===== src/rtl/arbitro_vc_d_pkg.sv =====
// Shared definitions for the VC-to-destination scheduler: one-hot FSM
// encodings and default word geometry.
package arbitro_vc_d_pkg;

   typedef enum logic [2:0] {
      IDLE  = 3'b001,
      RUN   = 3'b010,
      DRAIN = 3'b100
   } state_t;

   localparam int BW_DEF       = 6;
   localparam int DEST_BIT_DEF = 4;
   localparam int MAX_CONS_DEF = 3;

endpackage


===== src/rtl/arbitro_vc_d.sv =====
// Scheduler between virtual-channel FIFOs VC0/VC1 and destination FIFOs D0/D1.
// VC0 has priority, but VC1 is guaranteed a grant after MAX_CONS consecutive
// VC0 grants. Popped words travel a two-stage pipeline and are routed to D0
// or D1 by their destination bit.
module arbitro_vc_d
   import arbitro_vc_d_pkg::*;
#(
   parameter int BW       = BW_DEF,
   parameter int DEST_BIT = DEST_BIT_DEF,
   parameter int MAX_CONS = MAX_CONS_DEF
) (
   input  logic          clk,
   input  logic          reset,
   input  logic          active_in,
   input  logic          vc0_empty,
   input  logic          vc1_empty,
   input  logic          vc0_almost_full,
   input  logic          vc1_almost_full,
   input  logic [BW-1:0] vc0_data,
   input  logic [BW-1:0] vc1_data,
   input  logic          d0_almost_full,
   input  logic          d1_almost_full,
   output logic          vc0_pop,
   output logic          vc1_pop,
   output logic          d0_push,
   output logic          d1_push,
   output logic [BW-1:0] d_data,
   output logic          mf_pause,
   output logic          idle_out
);

   localparam logic [2:0] MAXC = 3'(MAX_CONS);

   state_t        state, state_nx;
   logic          ok, grant0, grant1;
   logic [2:0]    cons_cnt, cons_cnt_nx;
   logic          vld_p1, src_p1;
   logic [BW-1:0] word_p1;

   // Grant selection: VC0 first unless it has hogged MAX_CONS grants while VC1 waits
   always_comb begin
      ok     = active_in & ~d0_almost_full & ~d1_almost_full & (state == RUN);
      grant0 = ok & ~vc0_empty & (vc1_empty | (cons_cnt < MAXC));
      grant1 = ok & ~grant0 & ~vc1_empty;
   end

   assign vc0_pop = reset & grant0;
   assign vc1_pop = reset & grant1;

   // Consecutive-VC0 counter; held when there is nothing to arbitrate
   always_comb begin
      cons_cnt_nx = cons_cnt;
      if (vc0_empty & vc1_empty)
         cons_cnt_nx = cons_cnt;
      else if (vc1_empty | grant1)
         cons_cnt_nx = 3'd0;
      else if (grant0 & (cons_cnt < MAXC))
         cons_cnt_nx = cons_cnt + 3'd1;
   end

   // Counter register
   always_ff @(posedge clk) begin
      if (!reset)
         cons_cnt <= 3'd0;
      else
         cons_cnt <= cons_cnt_nx;
   end

   // Stage 1: remember that a pop happened and which VC supplies the word
   always_ff @(posedge clk) begin
      if (!reset) begin
         vld_p1 <= 1'b0;
         src_p1 <= 1'b0;
      end else begin
         vld_p1 <= grant0 | grant1;
         src_p1 <= grant1;
      end
   end

   assign word_p1 = src_p1 ? vc1_data : vc0_data;

   // Stage 2: capture the read word and raise a one-cycle push toward its destination
   always_ff @(posedge clk) begin
      if (!reset) begin
         d0_push <= 1'b0;
         d1_push <= 1'b0;
         d_data  <= '0;
      end else begin
         d0_push <= vld_p1 & ~word_p1[DEST_BIT];
         d1_push <= vld_p1 &  word_p1[DEST_BIT];
         if (vld_p1)
            d_data <= word_p1;
      end
   end

   // Status flags toward the main FIFO and control FSM
   always_ff @(posedge clk) begin
      if (!reset) begin
         mf_pause <= 1'b0;
         idle_out <= 1'b0;
      end else begin
         mf_pause <= vc0_almost_full | vc1_almost_full;
         idle_out <= (state == IDLE);
      end
   end

   // FSM state register
   always_ff @(posedge clk) begin
      if (!reset)
         state <= IDLE;
      else
         state <= state_nx;
   end

   // FSM next state: DRAIN lets in-flight words finish before going idle
   always_comb begin
      state_nx = state;
      case (state)
         IDLE:    if (active_in) state_nx = RUN;
         RUN:     if (!active_in) state_nx = DRAIN;
         DRAIN: begin
            if (active_in)
               state_nx = RUN;
            else if (!vld_p1 && !d0_push && !d1_push)
               state_nx = IDLE;
         end
         default: state_nx = IDLE;
      endcase
   end

endmodule


===== config.mk =====
export PLATFORM = ihp-sg13g2
export DESIGN_NAME = arbitro_vc_d
export DESIGN_NICKNAME = d
export VERILOG_FILES = /design/src/rtl/arbitro_vc_d_pkg.sv /design/src/rtl/arbitro_vc_d.sv
export SDC_FILE = /design/constraint.sdc
export NUM_CORES = 1
export LEC_CHECK = 0
export BUFFER_PORTS_ARGS = -buffer_cell sg13g2_buf_2
export CAP_MARGIN = 10
export CORE_AREA = 20 20 83 86
export DETAILED_ROUTE_END_ITERATION = 16
export DIE_AREA = 0 0 103 106
export GPL_TIMING_DRIVEN = 0
export HOLD_SLACK_MARGIN = 0.06
export PLACE_DENSITY = 0.64
export SYNTH_ARGS = -nofsm -noshare
export SYNTH_HDL_FRONTEND = slang
export SYNTH_SLANG_ARGS = --single-unit
export TNS_END_PERCENT = 10

===== constraint.sdc =====
create_clock -name clk -period 1.2 [get_ports clk]
set_input_delay 0.12 -clock clk [delete_from_list [all_inputs] [get_ports clk]]
set_output_delay 0.12 -clock clk [all_outputs]
set_load 0.01 [all_outputs]

===== ihp-sg13g2_excerpts/config.mk =====
# From ihp-sg13g2/config.mk (excerpt)
# A value set with ?= is a default, which the design's own settings replace.
export DONT_USE_CELLS += \
sg13g2_lgcp_1 \
sg13g2_sighold \
sg13g2_slgcp_1 \
sg13g2_dfrbp_2
export MIN_ROUTING_LAYER    ?= Metal2
export MAX_ROUTING_LAYER    ?= Metal5

===== ihp-sg13g2_excerpts/tech.lef =====
# From ihp-sg13g2/lef/sg13g2_tech.lef (excerpt)
LAYER Metal2
  TYPE ROUTING ;
  DIRECTION VERTICAL ;
  PITCH 0.48 ;
  WIDTH 0.20 ;
END Metal2
LAYER Metal3
  TYPE ROUTING ;
  DIRECTION HORIZONTAL ;
  PITCH 0.42 ;
  WIDTH 0.20 ;
END Metal3
LAYER Metal4
  TYPE ROUTING ;
  DIRECTION VERTICAL ;
  PITCH 0.48 ;
  WIDTH 0.20 ;
END Metal4
LAYER Metal5
  TYPE ROUTING ;
  DIRECTION HORIZONTAL ;
  PITCH 0.42 ;
  WIDTH 0.20 ;
END Metal5
# From ihp-sg13g2/lef/sg13g2_stdcell.lef (excerpt)
SITE CoreSite
  CLASS CORE ;
  SIZE 0.48 BY 3.78 ;
END CoreSite

===== ihp-sg13g2_excerpts/setRC.tcl =====
# From ihp-sg13g2/setRC.tcl (excerpt)
# kohm/um and pF/um, for estimates until the routed wires are extracted.
set_layer_rc -layer Metal2 -resistance 2.53519E-03 -capacitance 1.69121E-04
set_layer_rc -layer Metal3 -resistance 1.54329E-03 -capacitance 1.82832E-04
set_layer_rc -layer Metal4 -resistance 6.31424E-04 -capacitance 1.66454E-04
set_layer_rc -layer Metal5 -resistance 6.84051E-04 -capacitance 8.57431E-05
set_wire_rc -signal -resistance 2.07259E-03 -capacitance 1.73072E-04
set_wire_rc -clock -resistance 2.48603E-03 -capacitance 1.44812E-04

===== ihp-sg13g2_excerpts/cells.lib =====
/* Excerpt of the cell library that the flow read, with its values unchanged. Cells: for some kinds
   of gate, the type with the most total area after synthesis of run 1. It also covers part of the
   worst setup path after synthesis of run 1. Some of that path's arcs have their delay table, with
   only the index points near the path's slews and loads. Other cells, attributes and tables are
   omitted. */
/* ihp-sg13g2/lib/sg13g2_stdcell_typ_1p20V_25C.lib */
library (sg13g2_stdcell_typ_1p20V_25C) {
  delay_model : table_lookup;
  capacitive_load_unit (1,pf);
  leakage_power_unit : "1pW";
  time_unit : "1ns";
  voltage_unit : "1V";
  nom_temperature : 25;
  nom_voltage : 1.2;
  operating_conditions (sg13g2_stdcell_typ_1p20V_25C) {
    process : 1;
    temperature : 25;
    voltage : 1.2;
  }
  lu_table_template (TIMING_DELAY_7x7ds1) {
    variable_1 : input_net_transition;
    variable_2 : total_output_net_capacitance;
  }
  cell (sg13g2_a21oi_1) {
    area : 9.072;
    cell_leakage_power : 114.477;
    pin (Y) {
      direction : "output";
      function : "!((A1*A2)+B1)";
    }
    pin (A1) {
      direction : "input";
      capacitance : 0.00301392;
    }
    pin (A2) {
      direction : "input";
      capacitance : 0.00304949;
    }
    pin (B1) {
      direction : "input";
      capacitance : 0.00287829;
    }
  }
  cell (sg13g2_and3_1) {
    area : 12.7008;
    pin (X) {
      direction : "output";
      function : "(A*B*C)";
      timing () {
        related_pin : "C";
        timing_sense : positive_unate;
        timing_type : combinational;
        cell_rise (TIMING_DELAY_7x7ds1) {
          index_1 ("0.0966, 0.174, 0.3294");
          index_2 ("0.001, 0.0234");
          values ( \
            "0.132, 0.208011", \
            "0.152779, 0.230248", \
            "0.18448, 0.264937" \
          );
        }
      }
    }
    pin (A) {
      direction : "input";
      capacitance : 0.00253572;
    }
    pin (B) {
      direction : "input";
      capacitance : 0.00251441;
    }
    pin (C) {
      direction : "input";
      capacitance : 0.00252248;
    }
  }
  cell (sg13g2_dfrbpq_1) {
    area : 48.9888;
    cell_leakage_power : 510.516;
    pin (Q) {
      direction : "output";
      function : "IQ";
      timing () {
        related_pin : "CLK";
        timing_sense : non_unate;
        timing_type : rising_edge;
        cell_fall (TIMING_DELAY_7x7ds1) {
          index_1 ("0.0186, 0.0966, 0.174");
          index_2 ("0.001, 0.0234");
          values ( \
            "0.154285, 0.209118", \
            "0.191894, 0.246853", \
            "0.217177, 0.272107" \
          );
        }
      }
    }
    pin (CLK) {
      direction : "input";
      capacitance : 0.00276968;
    }
    pin (D) {
      direction : "input";
      capacitance : 0.00141962;
    }
    pin (RESET_B) {
      direction : "input";
      capacitance : 0.00508666;
    }
    ff (IQ,IQN) {
      clear : "RESET_B'";
      clocked_on : "CLK";
      next_state : "D";
    }
  }
  cell (sg13g2_mux2_1) {
    area : 18.144;
    cell_leakage_power : 246.339;
    pin (X) {
      direction : "output";
      function : "(!S*A0)+(S*A1)";
    }
    pin (A0) {
      direction : "input";
      capacitance : 0.00278055;
    }
    pin (A1) {
      direction : "input";
      capacitance : 0.00288461;
    }
    pin (S) {
      direction : "input";
      capacitance : 0.00505031;
    }
  }
  cell (sg13g2_nand2b_2) {
    area : 14.5152;
    pin (Y) {
      direction : "output";
      function : "!(!A_N*B)";
      timing () {
        related_pin : "A_N";
        timing_sense : positive_unate;
        timing_type : combinational;
        cell_fall (TIMING_DELAY_7x7ds1) {
          index_1 ("0.0186, 0.0966");
          index_2 ("0.001, 0.0468");
          values ( \
            "0.0842136, 0.188233", \
            "0.122387, 0.226631" \
          );
        }
      }
    }
    pin (A_N) {
      direction : "input";
      capacitance : 0.00219968;
    }
    pin (B) {
      direction : "input";
      capacitance : 0.00561566;
    }
  }
  cell (sg13g2_nor2_1) {
    area : 7.2576;
    cell_leakage_power : 82.9235;
    pin (Y) {
      direction : "output";
      function : "!(A+B)";
    }
    pin (A) {
      direction : "input";
      capacitance : 0.00304068;
    }
    pin (B) {
      direction : "input";
      capacitance : 0.00291906;
    }
  }
  cell (sg13g2_nor4_2) {
    area : 21.7728;
    pin (Y) {
      direction : "output";
      function : "!(A+B+C+D)";
      timing () {
        related_pin : "B";
        timing_sense : negative_unate;
        timing_type : combinational;
        cell_rise (TIMING_DELAY_7x7ds1) {
          index_1 ("0.0186, 0.0966");
          index_2 ("0.001, 0.0468, 0.078");
          values ( \
            "0.106402, 0.381209, 0.565723", \
            "0.131772, 0.407908, 0.592791" \
          );
        }
      }
    }
    pin (A) {
      direction : "input";
      capacitance : 0.00575888;
    }
    pin (B) {
      direction : "input";
      capacitance : 0.00571716;
    }
    pin (C) {
      direction : "input";
      capacitance : 0.00567206;
    }
    pin (D) {
      direction : "input";
      capacitance : 0.00553397;
    }
  }
}

### Word level (Yosys, flattened, before mapping)

Cells that the tools add are included.

| cells by class | value |
|---|---|
| mux-type cells | 8 |
| equal/unequal tests | 6 |
| reduce and logical (&&, ||, !) cells | 8 |
| $lt $le $gt $ge | 1 |
| $add $sub $neg | 1 |
| bitwise operators | 24 |

Operators by type and width:

| cell | number |
|---|---|
| 2-to-1 mux 3 bit | 6 |
| bitwise AND 1 bit | 13 |
| one-hot mux 3 bit (3 select lines) | 1 |
| NOT 1 bit | 7 |
| 2-to-1 mux 6 bit | 1 |
| != test 2 bit (second input constant) | 2 |
| OR 1 bit | 4 |
| adder 3 x 1 -> 3 bit (second input constant) | 1 |
| equality test 3 x 1 -> 1 bit (second input constant) | 1 |
| equality test 3 x 2 -> 1 bit (second input constant) | 1 |
| equality test 3 bit (second input constant) | 1 |
| logical NOT 1 bit | 3 |
| < comparator 3 x 2 -> 1 bit (second input constant) | 1 |
| != test 3 bit (second input constant) | 1 |
| AND reduction 3 bit | 1 |
| logical AND 1 bit | 2 |
| AND reduction 2 bit | 1 |
| nonzero test 2 bit | 1 |

| storage, ports and cells | value |
|---|---|
| register bits | 18 |
| input bits | 21 |
| word-level logic and storage cells | 57 |
| output and inout bits | 12 |

### Depth between registers and ports, before layout

Gate-level depths: netlist of run 1.

| depth | value |
|---|---|
| depth in word-level cells | 12 |
| gate-level depth with buffers | 5 |

### Worst setup path after synthesis of run 1

No wires, ideal clock.

| timing path | value |
|---|---|
| path type | reg-to-output |
| start point | register state[0] |
| end point | output port vc1_pop |
| data arrival time | 0.730 ns |
| required time | 1.080 ns |
| path slack | 0.350 ns |
| cell stages (with the launch flop) | 4 |
| path through | dfrbpq_1 nand2b_2 nor4_2 and3_1 |

| between the ends | value |
|---|---|
| cells in the longest elaborated chain, start to end | 8 |

Ends and longest elaborated chain:

| element | RTL line | text |
|---|---|---|
| start, declared | arbitro_vc_d.sv:34 | `state_t state, state_nx;` |
| start signal, assigned | arbitro_vc_d.sv:112 | `state <= state_nx;` |
| equality test 3 x 2 -> 1 bit (*) | arbitro_vc_d.sv:42 | `ok = active_in & ~d0_almost_full & ~d1_almost_full & (state == RUN);` |
| bitwise AND 1 bit (*) | arbitro_vc_d.sv:42 |  |
| bitwise AND 1 bit (2 in series) | arbitro_vc_d.sv:43 | `grant0 = ok & ~vc0_empty & (vc1_empty \| (cons_cnt < MAXC));` |
| NOT 1 bit | arbitro_vc_d.sv:44 | `grant1 = ok & ~grant0 & ~vc1_empty;` |
| bitwise AND 1 bit (*) (2 in series) | arbitro_vc_d.sv:44 |  |
| bitwise AND 1 bit (*) | arbitro_vc_d.sv:48 | `assign vc1_pop = reset & grant1;` |
| end, declared | arbitro_vc_d.sv:24 | `output logic vc1_pop,` |

Mark *: on every way between the ends. The rest lies on a longest branch, timed or not.

### Final worst setup path of run 1

Ends and elaborated chain as after synthesis.

### Cells and area after synthesis of run 1, for the excerpt's cell types

Cells by type:

| cell | number | area of all instances (um^2) |
|---|---|---|
| dfrbpq_1 | 18 | 881.8 |
| a21oi_1 | 13 | 117.9 |
| nor2_1 | 10 | 72.6 |
| mux2_1 | 3 | 54.4 |
| nand2b_2 | 2 | 29.0 |
| and3_1 | 2 | 25.4 |
| nor4_2 | 1 | 21.8 |
| other types (15) | 43 | 393.7 |
| total | 92 | 1,596.7 |

### Cell delays on the worst setup path before layout of run 1

No wires, ideal clock.

| launch | value |
|---|---|
| path type | reg-to-output |
| launch clock arrival | 0.0000 ns |

Arc by arc:

| cell | arc | transitions | input slew (ns) | fanout | load (pF) | arc delay (ns) | arrival at the output (ns) |
|---|---|---|---|---|---|---|---|
| dfrbpq_1 | CLK to Q | rise to fall | 0.0000 | 7 | 0.0198 | 0.1913 | 0.1913 |
| nand2b_2 | A_N to Y | fall to fall | 0.0684 | 2 | 0.0082 | 0.1250 | 0.3163 |
| nor4_2 | B to Y | fall to rise | 0.0410 | 7 | 0.0187 | 0.2203 | 0.5366 |
| and3_1 | C to X | rise to rise | 0.2184 | 1 | 0.0100 | 0.1933 | 0.7299 |

| at the end point | value |
|---|---|
| data arrival time | 0.7299 ns |
| required time | 1.0800 ns |
| path slack | 0.3501 ns |

==> flow_summary.ini, run 1 <==
[run_status]
status = complete, no violations

[place]
dp_hpwl_um = 2550
dp_cells = 144
numPortBuffers = 32
dp_slack_ns = 0.202
dpl_cell_area_sq_um = 2030
place_congestion = 0.523

[worst_setup_path]
start_kind = flip-flop
slowest_delay_ns = 0.23
crit_type = reg2out
worst-path-buf-inv = 1
crit_arrival_ns = 0.97
cp_slowest_cell = dfrbpq_1
path_delay_family = simple AND/OR/NAND/NOR gates
crit_chain = nand2b_2, nor4_2, and3_1, buf_2
path_max_fanout = 7
worst_setup_path_end_kind = output pin
cp.required_ns = 1.08

[synthesis]
yosys_warnings = 1
synthTopCellsByArea = dfrbpq_1 55%, a21oi_1 7.4%, nor2_1 4.5%
synth_cells = 92
synth-main-ff-cell = dfrbpq_1
synth.distinct_cells = 22
avgSynthCellArea_sq_um = 17.4
synth.largest_area_cell = dfrbpq_1
synth_top_area_frac = 0.552
synth-seq-area-share = 0.552
netlist_area_sq_um = 1600
ys_ff_latch = 18

[power]
power_frac_seq = 0.738
pwr-share-comb = 0.064
swShare = 0.154
powerDensity_nw_per_um2 = 529
clkPwrFrac = 0.198
power_mw = 1.11
leakagePower_nw = 112
p_int_mw = 0.938
peakVddDrop_v = 0.00224
p_sw_mw = 0.170

[clock_tree]
cts.sinks = 18
cts_buffers = 5
clk_pin_slew_worst_paths_ns = 0.06
htree_levels = 2
postCtsHoldBufs = 0
root_buffer = buf_2
cts_setup_buffers = 1
cts_tree = done
cts_buffer_depth = 2
cts-resized-gates = 0
clk_latency_ns = 0.19

[sta]
setup_tns_ns = 0
finClkSkew_ns = 0.00514
slew_headroom = 0.933
slew_violations = 0
fin_crit_sh = 0.905
setup_viol = 0
grt_setup_unrepaired = false
drv_fanout = 0
period_minus_slack_ns = 1.09
fmax_ghz = 0.921
tightestPinTransition_ns = 0.169
worst_slack_ns = 0.114
hold_viol = 0

[layout]
layout-drive-gt1-share = 0.270
multi_input_area_sq_um = 673
fin_nets = 173
diodes = 0
layout_common_cells = 38 x buf_2, 18 x dfrbpq_1, 18 x tiehi
fill_cells = 223
syn2layout_area_growth_pct = 31.2
stdcell_count = 152
regArea_sq_um = 882
final_common_cell = buf_2
final_area_sq_um = 2100

[grt]
grt_overflow_total = 0
grt_pass1_vias = 781
grt_pass1_wl_um = 4860
grt_usage = 0.0433
grt_max_degree = 9
antenna_found_initial = 0

[floorplanning]
core_area_sq_um = 3770
die_h_um = 106
die_x_um = 103
die_area_sq_um = 10900
rows = 16
start_util = 0.423
tap_cells = 0
pin_count = 33

[job]
maxCapViolations = 0

[route]
post_drt_wl_per_cell_um = 20.2
vias = 737
wirelength_um = 3080
ant_nets = 0
first_iter_violations = 29
drtPass1Iterations = 4
drt_drc_violations_left = 0
viasPerCell = 4.85

[min_path]
hp-class = in2reg
-- synthesized netlist by cell type (3+ instances only) --
library cell,n
mux2_1,3
nand3b_1,3
nor2_1,10
nor3_1,3
and2_1,4
nor2b_1,7
o21ai_1,5
a21oi_1,13
dfrbpq_1,18
nand2_1,4
nand2b_1,4
-- metrics by stage --
step	utilization	hold WS [ns]
floorplan	-	0.192
global placement	0.533	0.262
detailed placement	0.538	0.270
CTS	0.555	0.0689
global route	0.555	0.0711
finish	0.555	0.0826
-- path summary, 6_finish.rpt --
kind	cells after the start	end	slack, ns	from
max reg2reg	5	cons_cnt[0]	0.22	state[0]
max	4	vc1_pop	0.11	state[0]
min reg2reg	2	cons_cnt[2]	0.29	cons_cnt[2]
min	2	vld_p1	0.08	vc0_empty
-- layer usage --
metal | wire length (um) | up-vias | GRT usage
Metal1 | - | 428 | -
Metal2 | 1620 | 299 | 0.103
Metal3 | 1400 | 10 | 0.0737
Metal4 | 54 | 0 | 0
Metal5 | 0 | - | 0
-- registers in the layout (all words and copies together), names as in the netlist --
signal and cells:
d0_push 1, vld_p1 1, state 3, idle_out 1, d_data 6, cons_cnt 3, d1_push 1, mf_pause 1
src_p1 1
-- power by group through the flow --
stage,combinational (mW),clock [mW],sequential (mW)
finish,0.0709,0.219,0.818
global route,0.0804,0.264,0.816
CTS,0.0711,0.232,0.817
detailed placement,0.0709,0,0.831
global placement,0.0684,0,0.831
floorplan,0.0347,0,0.832
-- cell type report --
class,instances,share of cell area
flip-flops and latches,18,0.421
multi-input cells,68,0.321
repair buffers,36,0.152
tie cells,18,0.0623
clock buffers,5,0.0216
plain buffers,3,0.0113
clock inverters,2,0.00519
inverters,2,0.00519
-- cell families after synthesis --
kind of cell | Yosys count | share of synthesized area
AO/OA/AOI/OAI | 20 | 0.118
buffers and inverters | 5 | 0.0216
flip-flops | 18 | 0.552
multiplexers | 3 | 0.0341
other | 1 | 0.00455
AND/OR/NAND/NOR | 45 | 0.269
Power figures use the tool's default switching activity.
==> run 2: changes to the inputs <==
Settings changed: BUFFER_PORTS_ARGS -buffer_cell sg13g2_buf_2 to default, DONT_BUFFER_PORTS from default to 1, GPL_TIMING_DRIVEN 0 to default, PLACE_DENSITY 0.64 to 0.54.
==> run 2 against run 1 <==
Count of clock-buffer cells in the layout did not move. Worst hold slack improved by 0.012 ns. Power fell by 0.33%. Register-to-register slack got worse by 0.15 ns. Clock skew rose by 0.0015 ns. Setup slack got worse by 0.064 ns. Clock power rose by 4%. Non-clock buffer count fell by 23. Sequential power barely moved. Via count fell by 9.4%. First-iteration DRC count fell by 34%. Die area did not move.
==> flow_summary.ini, run 2 (synthesis gave the netlist of run 1 again) <==
[worst_setup_path]
crit_chain = dlygate4sd3_1, buf_1, o21ai_1, dlygate4sd3_1, inv_1
cp_slowest_cell = dlygate4sd3_1
slowest_delay_ns = 0.41
r2r-start = state[0]
cp_num_cells = 5
path_max_fanout = 8
crit_type = in2reg
cp.required_ns = 1.28
reg2reg_slack_ns = 0.07
rr_endpoint = vld_p1
crit_arrival_ns = 1.23
reg2regPathDepth = 4
start_kind = primary input
worst_setup_path_end_kind = flip-flop
worst-path-buf-inv = 4
crit_top_cell = dlygate4sd3_1
path_delay_family = buffers and inverters

[grt]
grt_pass1_wl_um = 4610
grt_usage = 0.0412
grt_overflow_total = 0
grt_pass1_vias = 685
antenna_found_initial = 0
grt_max_degree = 12

[power]
power_mw = 1.10
peakVddDrop_v = 0.00517
powerDensity_nw_per_um2 = 568
leakagePower_nw = 121

[min_path]
hold_path_depth = 2
holdCritStartpoint = reset
min_to = cons_cnt[0]
hp-class = in2reg

[route]
drt_drc_violations_left = 0
drtPass1Iterations = 4
ant_nets = 0
vias = 668
viasPerCell = 5.18
wirelength_um = 3080
post_drt_wl_per_cell_um = 23.9
first_iter_violations = 19

[floorplanning]
die_x_um = 103
start_util = 0.423
rows = 16
core_area_sq_um = 3770
die_h_um = 106
tap_cells = 0
die_area_sq_um = 10900
pin_count = 33

[layout]
diodes = 0
layout_common_cells = 18 x tiehi, 17 x dfrbpq_1, 13 x a21oi_1
final_common_cell = tiehi
layout-drive-gt1-share = 0.0698
largest_reg_flops = 6
fin_nets = 150
reg_top3 = d_data x6, cons_cnt x3, state x3
top_register = d_data
fill_cells = 225
syn2layout_area_growth_pct = 21.7

[clock_tree]
root_buffer = buf_2
htree_levels = 2
cts_buffer_depth = 2
clk_pin_slew_worst_paths_ns = 0.06
cts_tree = done
clk_latency_ns = 0.19
cts.sinks = 18
cts_buffers = 5

[sta]
period_minus_slack_ns = 1.15
hold_viol = 0
fmax_ghz = 0.870
finClkSkew_ns = 0.00660
setup_tns_ns = 0
setup_viol = 0
slew_violations = 0
drv_fanout = 0
slew_headroom = 0.925
hold_ws_ns = 0.0943
tightestPinTransition_ns = 0.189
grt_setup_unrepaired = false
fin_crit_sh = 0.958

[place]
dp_hpwl_um = 2210
place_congestion = 0.499
numPortBuffers = 0

[run_status]
status = complete, no violations

[job]
maxCapViolations = 0
[run 2: cell count changes in the layout (fill, tap and decap cells not counted), sizes merged]
cell,change
buf,-31
dlygate4sd3,+8
[run 2: per-stage QoR]
stage	cells	setup WS, ns	instance area (sq um)	util
2_1_floorplan	109	0.350	1720	-
6_report	129	0.0503	1940	0.515
5_1_grt	129	0.00442	1940	0.515
4_1_cts	122	0.00493	1880	0.499
3_3_place_gp	108	0.279	1710	0.453
3_5_place_dp	108	0.246	1710	0.453
[run 2: how the worst max path moves through the flow]
| stage | from | slack (ns) | to |
|---|---|---|---|
| 5_1_grt | reset | 0.004 | mf_pause |
| 6_report | reset | 0.05 | mf_pause |
| 3_3_place_gp | state[0] | 0.28 | vc1_pop |
| 3_5_place_dp | state[0] | 0.25 | vc1_pop |
| 2_1_floorplan | state[0] | 0.35 | vc1_pop |
| 4_1_cts | state[0] | 0.005 | vc1_pop |
[run 2: power breakdown]
| part | switching [mW] | internal (mW) |
|---|---|---|
| clock | 0.139 | 0.0880 |
| combinational | 0.0276 | 0.0294 |
| sequential | 0.00609 | 0.814 |
| total | 0.173 | 0.932 |
[run 2: area by class of cell]
type	instances	area, sq um	share of cell area
tie	18	131	0.0672
clock inverter	2	10.9	0.00560
sequential	18	884	0.455
clock buffer	5	45.4	0.0233
multi-input combinational	68	673	0.346
timing repair buffer	16	189	0.0971
inverter	2	10.9	0.00560
[run 2: layer usage]
layer,track usage,vias up,routed length [um]
Metal4,0,0,3
Metal5,0,-,0
Metal2,0.0984,284,1690
Metal3,0.0704,3,1390
Metal1,-,381,-
[run 2: what timing repair did]
action / in CTS / in global routing
endpoints found under the hold margin: 14 / 1
setup buffers: 0 / 5
gates resized for setup: 0 / 1
hold buffers: 7 / 1
setup endpoints to repair: 0 / 2
==> run 3: changes to the inputs <==
Clock period 1.2 ns to 1.1 ns, I/O delays scaled along.
==> run 3 against run 2 <==
Critical path depth did not move. Combinational power rose by 21%. Wire length rose by 4.4%. Register-to-register slack improved by 0.05 ns. Power rose by 9.6%. Design area fell by 0.47%. Flip-flop and latch count did not move. Count of clock-buffer cells in the layout did not move. Sequential power rose by 9.0%. Clock power rose by 9.3%. Global-route usage rose by 0.12 points. Utilization fell by 0.24 points.
==> flow_summary.ini, run 3 (synthesis gave the netlist of run 1 again) <==
[floorplanning]
die_area_sq_um = 10900
tap_cells = 0
die_h_um = 106
pin_count = 33
start_util = 0.423
die_x_um = 103
rows = 16
core_area_sq_um = 3770

[clock_tree]
root_buffer = buf_2
clk_pin_slew_worst_paths_ns = 0.06
cts.sinks = 18
cts_tree = done
clk_latency_ns = 0.19
htree_levels = 2
cts_buffer_depth = 2
cts_buffers = 5

[worst_setup_path]
path_max_fanout = 8
crit_arrival_ns = 1.15
cp.required_ns = 1.17
start_kind = primary input
worst_setup_path_end_kind = flip-flop
crit_type = in2reg

[job]
maxCapViolations = 0

[place]
dp_slack_ns = 0.144
place_congestion = 0.501
dp_hpwl_um = 2300
dp_cells = 108
numPortBuffers = 0

[route]
viasPerCell = 5.53
vias = 691
post_drt_wl_per_cell_um = 25.7
ant_nets = 0
drt_drc_violations_left = 0
wirelength_um = 3220
drtPass1Iterations = 4
first_iter_violations = 14

[grt]
grt_overflow_total = 0
grt_usage = 0.0424
grt_pass1_wl_um = 4730
grt_pass1_vias = 698
antenna_found_initial = 0
grt_max_degree = 12

[layout]
reg_top3 = d_data x6, cons_cnt x3, state x3
layout_common_cells = 18 x dfrbpq_1, 18 x tiehi, 12 x a21oi_1
stdcell_count = 125
diodes = 0
fill_cells = 217
syn2layout_area_growth_pct = 21.1
layout-drive-gt1-share = 0.0800
largest_reg_flops = 6
top_register = d_data
fin_nets = 146

[sta]
fmax_ghz = 0.925
hold_viol = 0
setup_viol = 0
fin_crit_sh = 0.983
period_minus_slack_ns = 1.08
finClkSkew_ns = 0.00521
drv_fanout = 0
worst_slack_ns = 0.0191
grt_setup_unrepaired = true
slew_headroom = 0.921
tightestPinTransition_ns = 0.199
slew_violations = 0

[power]
leakagePower_nw = 124
powerDensity_nw_per_um2 = 626
peakVddDrop_v = 0.00309

[run_status]
status = complete, no violations

[min_path]
hp-class = in2reg
-- run 3: path summary, 6_finish.rpt --
check	from	end	slack, ns	depth (start not counted)
setup / recovery	reset	mf_pause	0.02	5
hold / removal	reset	cons_cnt[0]	0.09	2
setup reg to reg	state[0]	cons_cnt[1]	0.12	5
hold reg to reg	cons_cnt[2]	cons_cnt[2]	0.28	2
-- run 3: repair_timing --
| action | 4_1_cts | 5_1_grt |
|---|---|---|
| pin swaps | 1 | 0 |
| hold endpoints to repair | 14 | 1 |
| setup endpoints to repair | 1 | 3 |
| hold buffers | 6 | 2 |
| setup buffers | 1 | 0 |
| resized for setup | 0 | 4 |
-- run 3: per-stage QoR --
step | setup TNS, ns | hold slack (ns) | total power, mW | utilization | cell area [sq um]
after floorplan | 0 | 0.182 | 0.946 | - | 1720
after global placement | 0 | 0.195 | 0.949 | 0.453 | 1710
after detailed placement | 0 | 0.198 | 0.950 | 0.453 | 1710
after CTS | 0 | 0.0667 | 1.21 | 0.496 | 1870
after global routing | -0.00393 | 0.0916 | 1.25 | 0.513 | 1930
final | 0 | 0.0897 | 1.21 | 0.513 | 1930
-- run 3: metal layers --
layer | track usage | wire length (um) | vias up
Metal1 | - | - | 373
Metal2 | 0.108 | 1730 | 314
Metal3 | 0.0678 | 1480 | 4
Metal4 | 0 | 11 | 0
Metal5 | 0 | 0 | -
-- run 3: critical path, cell delays in order --
cell,delay [ns]
dlygate4sd3_1,0.43
buf_8,0.12
o21ai_1,0.05
dlygate4sd3_1,0.40
inv_1,0.03
-- run 3: cell type report --
type	instances	area, sq um	area share
clock buffer	5	45.4	0.0235
clock inverter	2	10.9	0.00563
inverter	2	10.9	0.00563
multi-input combinational	68	679	0.351
sequential	18	882	0.456
tie	18	131	0.0675
timing repair buffer	12	176	0.0910
-- run 3: power breakdown --
part           switching [mW]  total [mW]  internal (mW)
Clock                   0.152       0.248         0.0961
Combinational          0.0325      0.0691         0.0366
Sequential            0.00658       0.894          0.887
